$ cat src/rtl/router_pkg.sv
// Shared router definitions: port indices, port count and the one-hot port vector type.
// Used by the output arbiter, output controller and input buffers.
// No logic, so no latency or backpressure behaviour of its own.
package router_pkg;

    localparam int N_PORTS = 5;

    localparam int PORT_PE = 0;
    localparam int PORT_S  = 1;
    localparam int PORT_N  = 2;
    localparam int PORT_E  = 3;
    localparam int PORT_W  = 4;

    typedef logic [N_PORTS-1:0] port_vec_t;

endpackage

$ cat src/rtl/rr_pick.sv
// Circular priority encoder: first set request at or after ptr wins (ptr 5..7 reads as 0).
// Latency: purely combinational.
// Backpressure: none; the caller gates the result.
module rr_pick
    import router_pkg::*;
(
    input  port_vec_t   req,
    input  logic [2:0]  ptr,
    output port_vec_t   gnt,
    output logic [2:0]  idx
);

    logic [2:0] start;
    logic [3:0] pos;
    logic       found;

    always_comb begin
        gnt   = '0;
        idx   = '0;
        found = 1'b0;
        pos   = '0;
        start = (ptr > 3'd4) ? 3'd0 : ptr;
        for (int k = 0; k < N_PORTS; k++) begin
            pos = {1'b0, start} + 4'(k);
            if (pos >= 4'(N_PORTS)) begin
                pos = pos - 4'(N_PORTS);
            end
            if (!found && req[pos[2:0]]) begin
                found          = 1'b1;
                gnt[pos[2:0]]  = 1'b1;
                idx            = pos[2:0];
            end
        end
    end

endmodule

$ cat src/rtl/out_port_arbiter.sv
// Per-output-port round-robin arbiter, independent fairness for even/odd VCs; OUT_PORT_ARBITER_GRANT_CNT_EN adds grant counters.
// Latency: grant is combinational from req/polarity/out_ready; pointer and mask update at the next edge.
// Backpressure: out_ready low forces grant to zero and freezes both pointers.
module out_port_arbiter
    import router_pkg::*;
#(
    parameter int N_REQ = 5,
    parameter int CNT_W = 16
) (
    input  logic                   clk,
    input  logic                   reset,
    input  logic                   polarity,
    input  logic [N_REQ-1:0]       req_even,
    input  logic [N_REQ-1:0]       req_odd,
    input  logic                   out_ready,
    output logic [N_REQ-1:0]       grant,
    output logic                   grant_valid
`ifdef OUT_PORT_ARBITER_GRANT_CNT_EN
    ,
    output logic [N_REQ*CNT_W-1:0] grant_cnt
`endif
);

    if (N_REQ != N_PORTS || CNT_W < 1) begin : g_bad_cfg
        $error("out_port_arbiter: N_REQ must be 5 and CNT_W at least 1");
    end

    logic [2:0] ptr_even;
    logic [2:0] ptr_odd;
    port_vec_t  last_grant;
    logic       last_pol;

    port_vec_t  mask_eff;
    port_vec_t  req_act;
    port_vec_t  pick_gnt;
    logic [2:0] pick_idx;
    logic [2:0] ptr_next;

    // Masking the previous winner covers the clear round-trip when polarity fails to toggle.
    assign mask_eff = (polarity == last_pol) ? last_grant : '0;
    assign req_act  = (polarity ? req_odd : req_even) & ~mask_eff;

    rr_pick u_pick (
        .req (req_act),
        .ptr (polarity ? ptr_odd : ptr_even),
        .gnt (pick_gnt),
        .idx (pick_idx)
    );

    assign grant       = (reset || !out_ready) ? '0 : pick_gnt;
    assign grant_valid = |grant;
    assign ptr_next    = (pick_idx >= 3'd4) ? 3'd0 : pick_idx + 3'd1;

    always_ff @(posedge clk) begin
        if (reset) begin
            ptr_even   <= '0;
            ptr_odd    <= '0;
            last_grant <= '0;
            last_pol   <= 1'b0;
        end else begin
            if (grant_valid) begin
                if (polarity) ptr_odd  <= ptr_next;
                else          ptr_even <= ptr_next;
            end
            last_grant <= grant;
            last_pol   <= polarity;
        end
    end

`ifdef OUT_PORT_ARBITER_GRANT_CNT_EN
    logic [CNT_W-1:0] cnt [N_REQ];

    always_ff @(posedge clk) begin
        for (int i = 0; i < N_REQ; i++) begin
            if (reset) begin
                cnt[i] <= '0;
            end else if (grant[i] && (cnt[i] != {CNT_W{1'b1}})) begin
                cnt[i] <= cnt[i] + 1'b1;
            end
        end
    end

    for (genvar g = 0; g < N_REQ; g++) begin : g_cnt_out
        assign grant_cnt[g*CNT_W +: CNT_W] = cnt[g];
    end
`endif

endmodule

$ cat config.mk
export PLATFORM = ihp-sg13g2
export DESIGN_NAME = out_port_arbiter
export DESIGN_NICKNAME = d
export VERILOG_FILES = /design/src/rtl/router_pkg.sv /design/src/rtl/rr_pick.sv /design/src/rtl/out_port_arbiter.sv
export SDC_FILE = /design/constraint.sdc
export NUM_CORES = 1
export LEC_CHECK = 0
export BUFFER_PORTS_ARGS = -buffer_cell sg13g2_buf_2
export CAP_MARGIN = 20
export CORE_ASPECT_RATIO = 1.4
export CORE_MARGIN = 25
export CORE_UTILIZATION = 50
export DETAILED_ROUTE_END_ITERATION = 16
export GPL_TIMING_DRIVEN = 1
export PLACE_DENSITY_LB_ADDON = 0.1
export SLEW_MARGIN = 20
export SYNTH_ARGS = -nofsm -noshare
export SYNTH_HDL_FRONTEND = slang
export SYNTH_SLANG_ARGS = --single-unit
$ cat constraint.sdc
create_clock -name clk -period 5.3 [get_ports clk]
set_input_delay 0.265 -clock clk [delete_from_list [all_inputs] [get_ports clk]]
set_output_delay 0.265 -clock clk [all_outputs]
set_load 0.05 [all_outputs]
==> results by group, run 1 <==
STA
  – Clk_skew: ~0.00073 ns
  – Setup violations, final: 0
  – Slew margin rel.: 85.4%
  – TNS Setup: 0 ns
  – Fin. Hold Viols: 0
  – Pins Over Slew Limit: 0
  – RSZ-0062 raised after global routing: no
  – Max-fanout violation count: 0
  – Final period util: a little under three fifths
  – Fin crit period: 2.95 ns
  – Highest clock rate: between 0.3 and 0.4 GHz
  – Worst slew pin tran: 0.366 ns

Die
  – Die W: 115 µm
  – Core ar.: roughly 5600 µm²
  – I/O Pins: 20
  – DIE HEIGHT: 140 µm
  – Tapcell count: 0
  – Initial Utilization: a little over half
  – Rows: 23
  – Die Area: between 15000 and 20000 µm²

Logic synthesis
  – Post-synth top area cell: dfrbpq_1
  – Yosys warning total: 1
  – Seq cells post-synth: 12
  – Distinct cells, synth: 32
  – Share of the synthesized area in the top cell type: between 20% and 30%
  – Netlist Area Pre-Place: 2920 µm²
  – Mean post-synth cell area: about 12 µm²
  – Most area-consuming cells after synthesis: dfrbpq_1 (20%), nand2b_1 (8.1%), mux2_1 (6.2%), a21oi_1 (5.6%), nand2_1 (5.0%)
  – Synth Instances: ~230
  – Post-synthesis sequential area ratio: roughly 20%

Layout
  – Post-route cell area: between 3000 and 4000 µm²
  – Final design utilization: 56.2%
  – Final Non-Filler Cells: 268
  – Most frequent cells in the layout: nand2b_1 (26), nand2_1 (20), nor2_1 (20)
  – Commonest non-fill, non-tap cell in the layout: nand2b_1
  – Filler Cells Inserted: 343
  – Syn-to-layout area delta: 6.70%
  – Nets: around 280
  – Share of layout cells above drive strength 1: 9.70%
  – Antenna Cells: 0

Drt
  – ANT nets after route: 0
  – Initial DRC Count: 134
  – Wirelength per Cell: between 20 and 25 µm
  – DRT Wirelength: 6270 µm
  – DR DRC count: 0
  – Vias/cell: 6.71
  – Drt pass-1 iters: 4
  – Via count: about 1.8k

Outcome
  – Status: finished clean

Critical path
  – R2R Path End: ptr_even[2]
  – R2R depth: 12
  – CP arrival: 2.69 ns
  – Worst setup EP type: output pin
  – Worst setup endpoint: grant_valid
  – Kind of start point of the critical path: input port
  – Worst R2R Setup Slack: 2.80 ns
  – CP max FO: 7
  – Crit path launch: polarity
  – Critical Setup Path Class: input port to output pin
  – R2r startpoint: last_pol
  – Worst EP required: between 5 and 6 ns

Power and ir drop
  – Pleak: roughly 160 nW
  – Comb power frac: 65.2%
  – Net Sw Frac: between 40% and 50%
  – Peak supply drop: roughly 2.0 mV
  – Clock power frac: about 6.9%
  – Power Density: 179 nW/µm²
  – Internal power: 316 µW
  – Flop pwr share: between 20 and 30%
  – Overall Power: roughly 560 µW
  – Psw: roughly 240 µW

Placement
  – Buffers on Ports: 19
  – Placed Cells: around 270
  – Placed cell area: approximately 3100 µm²
  – DP HPWL: 5250 µm
  – Final Wtd Congestion: a little over 0.5

Global routing
  – Largest net degree at the start of global routing: 9
  – First-pass GRT wire length: ~10000 µm
  – Initial antenna violation count: 0
  – Global route overflow: 0
  – Vias in the first global route: about 1.7k
  – Global-route usage over all layers: 5.60%

Clock tree
  – Worst-path clk slew: approximately 0.040 ns
  – Clock sinks: 12
  – Post-CTS setup buffer count: 0
  – PostCTS Resize Cnt: 0
  – CTS max path bufs: 2
  – CTS tree: done
  – CTS root buffer: buf_4
  – # H-tree levels: 1
  – Skew-Pair Late Insertion Delay: between 0.15 and 0.2 ns
  – CTS Hold Bufs: 0
  – Total CTS buffers: 3

Hold path
  – Hold crit path type: input port to register
  – Hold Startpoint: reset

Job
  – Max Cap Viol: 0
-- layout make-up --
class / count / area (µm²) / share of cell area (%)
Multi-Input combinational cell: 199 / 2070 / 66.3
Tie cell: 12 / 87.1 / 2.79
Inverter: 4 / 21.8 / 0.698
Sequential cell: 12 / 588 / 18.8
Clock buffer: 3 / 43.5 / 1.40
Timing Repair Buffer: 38 / 310 / 9.94
-- logic make-up (layout without fill, tap and decap cells) --
kind of cell / after synthesis / after routing / share of synthesized area, %
buffers and inverters: 22 / 45 / 8.87
XOR/XNOR: 1 / 1 / 0.496
AO/OA/AOI/OAI: 55 / 55 / 20.1
other: 1 / 12 / 0.248
multiplexers: 13 / 13 / 10.1
flip-flops: 12 / 12 / 20.1
AND/OR/NAND/NOR: 130 / 130 / 40.0
-- worst min-delay path by stage --
stage                   to  slack (ns)  depth (start not counted)
2_1_floorplan  ptr_even[2]        0.29                          2
3_3_place_gp    ptr_odd[2]        0.32                          2
3_5_place_dp    ptr_odd[2]        0.32                          2
4_1_cts           last_pol        0.25                          2
6_report          last_pol        0.25                          2
5_1_grt           last_pol        0.26                          2
-- synth_stat cells --
master and count:
buf_2 5, or2_1 7, and3_1 1, buf_4 3, nand2b_1 26, a221oi_1 8
nand3b_1 3, nand2_1 20, nor2b_1 10, or3_1 2, buf_16 2, mux2_1 10
a21o_1 6, inv_1 4, mux4_1 3, and2_1 15, nor3_1 6, nor2b_2 2
buf_1 8, o21ai_1 11, a22oi_1 11, a21oi_1 18, nor2_1 20, xnor2_1 1
or4_1 4, nand4_1 3, nand3_1 7, a21oi_2 1, tiehi 1, dfrbpq_1 12
nor2_2 1, nor4_1 3
-- flip-flops by register name, indices dropped and copies added, names as in the netlist --
signal,flops
ptr_even,3
last_pol,1
ptr_odd,3
last_grant,5
-- routing by layer --
| layer | vias up | routed length [µm] | track usage, % |
|---|---|---|---|
| Metal1 | 894 | - | - |
| Metal2 | 828 | 3540 | 16.0 |
| Metal3 | 74 | 2320 | 7.22 |
| Metal4 | 2 | 407 | 0.175 |
| Metal5 | - | 6 | 0 |
-- worst max-delay path: stages --
cell and delay [ns]:
buf_2 0.07, buf_1 0.15, buf_1 0.20, nor2b_1 0.06, a21oi_1 0.30, buf_1 0.23
nor2_1 0.06, or4_1 0.25, a21o_1 0.14, a21o_1 0.13, a221oi_1 0.32, xnor2_1 0.23
nor2_1 0.07, nor2_1 0.06, buf_2 0.15
-- power groups by stage --
stage,Clock (mW),Sequential (mW),Combinational [mW]
floorplan,0,0.155,0.289
global placement,0,0.157,0.358
detailed placement,0,0.158,0.356
CTS,0.0398,0.156,0.357
global route,0.0432,0.157,0.397
finish,0.0384,0.156,0.364
-- per-stage QoR --
step / worst slack, ns / hold WS (ns)
final: 2.35 / 0.254
after detailed placement: 2.38 / 0.317
after global placement: 2.44 / 0.321
after floorplan: 2.96 / 0.294
after CTS: 2.37 / 0.251
after global routing: 2.14 / 0.255
Note: power is estimated with default switching activity, not from simulation.
==> inputs of run 2 (changes only) <==
--- a/config.mk
+++ b/config.mk
@@ -5,9 +5,9 @@
 export SDC_FILE = /design/constraint.sdc
 export NUM_CORES = 1
 export LEC_CHECK = 0
+export ABC_AREA = 1
 export BUFFER_PORTS_ARGS = -buffer_cell sg13g2_buf_2
 export CAP_MARGIN = 20
-export CORE_ASPECT_RATIO = 1.4
 export CORE_MARGIN = 25
 export CORE_UTILIZATION = 50
 export DETAILED_ROUTE_END_ITERATION = 16
==> constraint.sdc (replaced) <==
create_clock -name clk -period 2.75 [get_ports clk]
set_input_delay 0.1375 -clock clk [delete_from_list [all_inputs] [get_ports clk]]
set_output_delay 0.1375 -clock clk [all_outputs]
set_load 0.05 [all_outputs]
==> results by group, run 2 <==
Clock tree
  – # H-tree levels: 1 (unchanged)
  – Clock sinks: 12 (unchanged)
  – Total CTS buffers: 3 (unchanged)
  – CTS max path bufs: 2 (unchanged)
  – CTS Hold Bufs: 0 (unchanged)
  – CTS tree: done (unchanged)
  – Skew-Pair Late Insertion Delay: 0.16 ns (was 0.17 ns)
  – CTS root buffer: buf_2 (was buf_4)
  – Worst-path clk slew: 0.06 ns (was 0.04 ns)

Logic synthesis
  – Top_reg_cell synth: dfrbpq_1 (unchanged)
  – Share of the synthesized area in the top cell type: 24.2% (was 20.1%)
  – Most area-consuming cells after synthesis: dfrbpq_1 (24%), nand2_1 (18%), nand3_1 (9.0%), nand2_2 (8.1%), inv_1 (7.8%) (was dfrbpq_1 (20%), nand2b_1 (8.1%), mux2_1 (6.2%), a21oi_1 (5.6%), nand2_1 (5.0%))
  – Largest family of logic cells by synthesized area: simple AND/OR/NAND/NOR gates (unchanged)
  – Post-synth top area cell: dfrbpq_1 (unchanged)
  – Distinct cells, synth: 23 (was 32)
  – Netlist Area Pre-Place: 2430 µm² (was 2920 µm²)
  – Most numerous cell in the Yosys netlist: nand2_1 (was nand2b_1)
  – Mux contribution to synthesized area: 0% (was 10.1%)
  – Post-synthesis sequential area ratio: 24.2% (was 20.1%)
  – Compound-Gate Fraction of Synth Area: 6.64% (was 20.1%)
  – Synth Instances: 233 (was 234)
  – Commonest cells post-synth: nand2_1 (61), inv_1 (35), nand3_1 (24), nor2_1 (22), nand2_2 (18) (was nand2b_1 (26), nand2_1 (20), nor2_1 (20), a21oi_1 (18), and2_1 (15))
  – Yosys warning total: 1 (unchanged)
  – Seq cells post-synth: 12 (unchanged)
  – Mean post-synth cell area: 10.4 µm² (was 12.5 µm²)
  – Simple-gate portion of the synthesized area: 55.6% (was 40.0%)
  – XOR/XNOR share of the synthesized area: 1.19% (was 0.496%)

Placement
  – Final Wtd Congestion: 0.501 (was 0.511)
  – DP HPWL: 4200 µm (was 5250 µm)
  – Buffers on Ports: 19 (unchanged)
  – Placed Cells: 267 (was 265)

Layout
  – Antenna Cells: 0 (unchanged)
  – Max reg flops: 5 (unchanged)
  – Share of layout cells above drive strength 1: 21.0% (was 9.70%)
  – Most frequent cells in the layout: nand2_1 (61), inv_1 (35), nand3_1 (24), buf_2 (24), nor2_1 (22) (was nand2b_1 (26), nand2_1 (20), nor2_1 (20))
  – Nets: 287 (was 284)
  – Syn-to-layout area delta: 12.1% (was 6.70%)
  – FF/Latch Area: 588 µm² (unchanged)
  – Biggest register: last_grant (unchanged)
  – Commonest non-fill, non-tap cell in the layout: nand2_1 (was nand2b_1)
  – Top Registers: last_grant: 5 flops, ptr_even: 3 flops, ptr_odd: 3 flops (unchanged)
  – Final Non-Filler Cells: 271 (was 268)
  – Area of the multi-input gates: 1540 µm² (was 2070 µm²)
  – Filler Cells Inserted: 307 (was 343)

Global routing
  – Global-route usage over all layers: 4.73% (was 5.60%)
  – Vias in the first global route: 1408 (was 1687)
  – Initial antenna violation count: 0 (unchanged)
  – Largest net degree at the start of global routing: 9 (unchanged)
  – Global route overflow: 0 (unchanged)
  – First-pass GRT wire length: 7780 µm (was 10200 µm)

Critical path
  – Crit-path cells: buf_2 -> buf_2 -> buf_2 -> xnor2_1 -> nand2_1 -> nand2_1 -> nor2_1 -> a21oi_1 -> nand3_1 -> nand2_2 -> inv_1 -> a21oi_2 -> buf_1 -> nand4_1 -> nand3_1 -> nand2_1 -> nand2_1 -> nor2b_1 -> nand2_2 -> buf_1 -> buf_2 (was buf_2 -> buf_1 -> buf_1 -> nor2b_1 -> a21oi_1 -> buf_1 -> nor2_1 -> or4_1 -> a21o_1 -> a21o_1 -> a221oi_1 -> xnor2_1 -> nor2_1 -> nor2_1 -> buf_2)
  – Kind of start point of the critical path: input port (unchanged)
  – CP peak stage delay: 0.17 ns (was 0.32 ns)
  – Critical Setup Path Class: input port to output pin (unchanged)
  – Worst EP required: 2.61 ns (was 5.04 ns)
  – CP arrival: 2.37 ns (was 2.69 ns)
  – Crit-path slowest cell: buf_2 (was a221oi_1)
  – Worst setup EP type: output pin (unchanged)
  – CP max FO: 8 (was 7)

STA
  – TNS Setup: 0 ns (unchanged)
  – Fin. Hold Viols: 0 (unchanged)
  – Pins Over Slew Limit: 0 (unchanged)
  – Worst slew pin tran: 0.279 ns (was 0.366 ns)
  – Slew margin rel.: 88.9% (was 85.4%)
  – Fin crit period: about 2.5 ns
  – Hold Slack: 0.0864 ns (was 0.254 ns)
  – Setup violations, final: 0 (unchanged)
  – Max-fanout violation count: 0 (unchanged)
  – Highest clock rate: around 0.4 GHz
  – Final period util: slightly above 90%
  – Clk_skew: 0.000244 ns (was 0.000732 ns)
  – RSZ-0062 raised after global routing: no (unchanged)

Hold path
  – Hold crit path type: input port to register (unchanged)

Die
  – DIE HEIGHT: 120 µm (was 140 µm)
  – Die Area: 14300 µm² (was 16100 µm²)
  – Tapcell count: 0 (unchanged)
  – Core ar.: 4700 µm² (was 5550 µm²)
  – Rows: 18 (was 23)
  – Initial Utilization: 51.7% (was 52.7%)
  – I/O Pins: 20 (unchanged)
  – Die W: 120 µm (was 115 µm)

Drt
  – WL Metal2: 2500 µm (was 3540 µm)
  – Initial DRC Count: 125 (was 134)
  – DR DRC count: 0 (unchanged)
  – Vias/cell: 5.17 (was 6.71)
  – Via count: 1401 (was 1798)
  – ANT nets after route: 0 (unchanged)
  – Drt pass-1 iters: 4 (unchanged)
  – Wirelength per Cell: 17.9 µm (was 23.4 µm)
  – DRT Wirelength: 4840 µm (was 6270 µm)
  – Metal4 routed WL: 86 µm (was 407 µm)
  – Metal3 Wirelength: 2260 µm (was 2320 µm)

Power and ir drop
  – Pleak: 130 nW (was 162 nW)
  – Overall Power: 1.10 mW (was 558 µW)
  – Power Density: 405 nW/µm² (was 179 nW/µm²)
  – Peak supply drop: 5.83 mV (was 2.03 mV)

Outcome
  – Status: finished clean (unchanged)

Job
  – Max Cap Viol: 0 (unchanged)
## run 2: metrics by stage
stage	utilization (%)	setup slack (ns)	area, µm²
global route	57.9	0.0159	2730
detailed placement	56.8	0.177	2670
global placement	56.8	0.219	2670
CTS	57.4	0.196	2700
finish	57.9	0.246	2730
floorplan	-	0.784	2510
## run 2: final cells by class
cell class | instances | area share [%]
clock buffer | 3 | 0.999
inverter | 39 | 8.46
timing repair buffer | 27 | 9.19
sequential | 12 | 21.6
tie | 12 | 3.20
multi-input combinational | 178 | 56.6
## run 2: timing repair
item,in CTS,in global routing
setup endpoints to repair,0,1
setup buffers,0,1
hold endpoints to repair,0,0
gates resized for setup,0,1
## run 2: path summary, 6_finish.rpt
check                    from          end  slack (ns)  cells past startpoint
setup / recovery     polarity  grant_valid        0.25                     21
hold / removal          reset     last_pol        0.09                      2
setup reg to reg  ptr_even[1]  ptr_even[1]        0.46                     21
hold reg to reg    ptr_odd[2]   ptr_odd[2]        0.36                      2
## run 2: where the power goes
part / total (mW) / internal, mW / switching, mW
logic: 0.744 / 0.247 / 0.497
clock network: 0.0550 / 0.0218 / 0.0330
registers: 0.305 / 0.296 / 0.00822
## run 2: cell families (layout without fill, tap and decap cells)
family          count (synthesis)  count (layout)
compound gates                 17              17
other cells                     1              12
simple gates                  159             159
buf+inv                        42              69
flops                          12              12
xor+xnor                        2               2
## run 2: critical path, delay by kind of cell
family                 cells  cell delay, ns
buffers and inverters      7            0.87
AND/OR/NAND/NOR           11            0.94
XOR/XNOR                   1            0.14
AO/OA/AOI/OAI              2            0.25
## run 2: metal layers
layer   up-vias  GRT usage (%)  share of wire [%]
Metal5        -              0                  0
Metal4        0              0                1.8
Metal3       17           8.21                 47
Metal2      591           11.0                 52
Metal1      793              -                  -
==> inputs of run 3 (changes only) <==
--- a/config.mk
+++ b/config.mk
@@ -8,8 +8,9 @@
 export ABC_AREA = 1
 export BUFFER_PORTS_ARGS = -buffer_cell sg13g2_buf_2
 export CAP_MARGIN = 20
-export CORE_MARGIN = 25
-export CORE_UTILIZATION = 50
+export CORE_ASPECT_RATIO = 1.4
+export CORE_MARGIN = 17
+export CORE_UTILIZATION = 40
 export DETAILED_ROUTE_END_ITERATION = 16
 export GPL_TIMING_DRIVEN = 1
 export PLACE_DENSITY_LB_ADDON = 0.1
==> results by group, run 3 (synthesized netlist as in run 2, its figures left out) <==
Outcome
  – Status: finished clean (unchanged)

Critical path
  – Worst R2R Setup Slack: 0.47 ns (was 0.46 ns)
  – CP peak stage delay: 0.19 ns (was 0.17 ns)
  – CP arrival: 2.41 ns (was 2.37 ns)
  – Worst setup EP type: register (was output pin)
  – R2R depth: 25 (was 21)
  – CP max FO: 8 (unchanged)
  – Kind of start point of the critical path: input port (unchanged)
  – Critical Setup Path Class: input port to register (was input port to output pin)
  – Worst EP required: 2.80 ns (was 2.61 ns)
  – Top cell family by delay on the critical path: simple AND/OR/NAND/NOR gates (unchanged)
  – R2R Path End: ptr_even[2] (was ptr_even[1])
  – Crit path launch: polarity (unchanged)
  – R2r startpoint: ptr_even[1] (unchanged)
  – Worst setup endpoint: ptr_even[2] (was grant_valid)
  – Worst path buffer plus inverter count: 7 (unchanged)
  – Most frequent cell on the critical path: nand2_2
  – Crit-path slowest cell: buf_1 (was buf_2)
  – WP depth: 26 (was 21)

Layout
  – Syn-to-layout area delta: 12.6% (was 12.1%)
  – Most frequent cells in the layout: nand2_1 (61), inv_1 (35), nand3_1 (24) (was nand2_1 (61), inv_1 (35), nand3_1 (24), buf_2 (24), nor2_1 (22))
  – Antenna Cells: 0 (unchanged)
  – Filler Cells Inserted: 380 (was 307)
  – Biggest register: last_grant (unchanged)
  – Final design utilization: 48.2% (was 57.9%)
  – FF/Latch Area: 588 µm² (unchanged)
  – Top Registers: last_grant: 5 flops, ptr_even: 3 flops, ptr_odd: 3 flops (unchanged)
  – Area of the multi-input gates: 1540 µm² (unchanged)
  – Nets: 287 (unchanged)
  – Max reg flops: 5 (unchanged)
  – Commonest non-fill, non-tap cell in the layout: nand2_1 (unchanged)
  – Share of layout cells above drive strength 1: 20.3% (was 21.0%)

Global routing
  – Global-route usage over all layers: 5.66% (was 4.73%)
  – Initial antenna violation count: 0 (unchanged)
  – Largest net degree at the start of global routing: 9 (unchanged)
  – First-pass GRT wire length: 7830 µm (was 7780 µm)
  – Vias in the first global route: 1429 (was 1408)
  – Global route overflow: 0 (unchanged)

Power and ir drop
  – Pleak: 190 nW (was 130 nW)
  – Overall Power: 1.13 mW (was 1.10 mW)
  – Power Density: 413 nW/µm² (was 405 nW/µm²)
  – Peak supply drop: 5.10 mV (was 5.83 mV)

Clock tree
  – Worst-path clk slew: 0.04 ns (was 0.06 ns)
  – PostCTS Resize Cnt: 0 (unchanged)
  – CTS root buffer: buf_4 (was buf_2)
  – CTS Hold Bufs: 0 (unchanged)
  – Total CTS buffers: 3 (unchanged)
  – # H-tree levels: 1 (unchanged)
  – Skew-Pair Late Insertion Delay: 0.17 ns (was 0.16 ns)
  – CTS max path bufs: 2 (unchanged)
  – CTS tree: done (unchanged)
  – Clock sinks: 12 (unchanged)

Die
  – Tapcell count: 0 (unchanged)
  – Rows: 23 (was 18)
  – Core ar.: 5680 µm² (was 4700 µm²)
  – Initial Utilization: 42.8% (was 51.7%)
  – Die W: 99.9 µm (was 120 µm)
  – Die Area: 12600 µm² (was 14300 µm²)
  – DIE HEIGHT: 126 µm (was 120 µm)
  – I/O Pins: 20 (unchanged)

Drt
  – DR DRC count: 0 (unchanged)
  – Metal3 Wirelength: 1890 µm (was 2260 µm)
  – Metal4 routed WL: 249 µm (was 86 µm)
  – Wirelength per Cell: 17.8 µm (was 17.9 µm)
  – Vias/cell: 5.23 (was 5.17)
  – Initial DRC Count: 83 (was 125)
  – Drt pass-1 iters: 4 (unchanged)
  – Via count: 1418 (was 1401)
  – DRT Wirelength: 4820 µm (was 4840 µm)
  – ANT nets after route: 0 (unchanged)
  – WL Metal2: 2670 µm (was 2500 µm)

STA
  – Highest clock rate: 0.423 GHz (was 0.399 GHz)
  – Setup WS post-layout: 0.387 ns (was 0.246 ns)
  – Fin crit period: 2.36 ns (was 2.50 ns)
  – Final period util: 85.9% (was 91.0%)
  – RSZ-0062 raised after global routing: no (unchanged)
  – Setup violations, final: 0 (unchanged)
  – TNS Setup: 0 ns (unchanged)
  – Fin. Hold Viols: 0 (unchanged)
  – Pins Over Slew Limit: 0 (unchanged)
  – Worst slew pin tran: 0.259 ns (was 0.279 ns)
  – Max-fanout violation count: 0 (unchanged)
  – Clk_skew: 0.000463 ns (was 0.000244 ns)
  – Slew margin rel.: 89.7% (was 88.9%)

Job
  – Max Cap Viol: 0 (unchanged)

Placement
  – DP Worst Slack: 0.194 ns (was 0.177 ns)
  – Final Wtd Congestion: 0.515 (was 0.501)
  – DP HPWL: 4140 µm (was 4200 µm)
  – Buffers on Ports: 19 (unchanged)

Hold path
  – Hold crit path type: input port to register (unchanged)
[run 3: area by class of cell]
class | instances | area share, %
multi-input combinational | 178 | 56.3
inverter | 39 | 8.42
sequential | 12 | 21.5
timing repair buffer | 27 | 9.01
clock buffer | 3 | 1.59
tie | 12 | 3.18
[run 3: repair_timing]
action                     in CTS  in global routing
setup endpoints to repair       0                  1
setup buffers                   0                  1
hold endpoints to repair        0                  0
[run 3: how the worst min path moves through the flow]
stage,from,end,cells past startpoint
floorplan,reset,last_pol,1
global placement,reset,last_pol,2
detailed placement,reset,last_pol,2
CTS,reset,last_pol,2
global route,reset,last_pol,2
finish,reset,last_pol,2
[run 3: routing by layer]
layer   part of all wire (%)  up-vias  global-route usage [%]
Metal1                     -      791                       -
Metal5                     0        -                       0
Metal2                    55      590                    15.3
Metal3                    39       37                    8.00
Metal4                   5.2        0                   0.113
[run 3: through the flow]
| step | area [µm²] | hold WS (ns) | instances |
|---|---|---|---|
| CTS | 2710 | 0.0775 | 270 |
| global placement | 2670 | 0.264 | 267 |
| detailed placement | 2670 | 0.263 | 267 |
| global route | 2740 | 0.0737 | 271 |
| finish | 2740 | 0.0819 | 271 |
| floorplan | 2510 | 0.193 | 244 |
[run 3: report_power, final]
part	switching, mW	internal [mW]
combinational	0.497	0.250
clock	0.0377	0.0402
sequential	0.00933	0.298
total	0.544	0.588
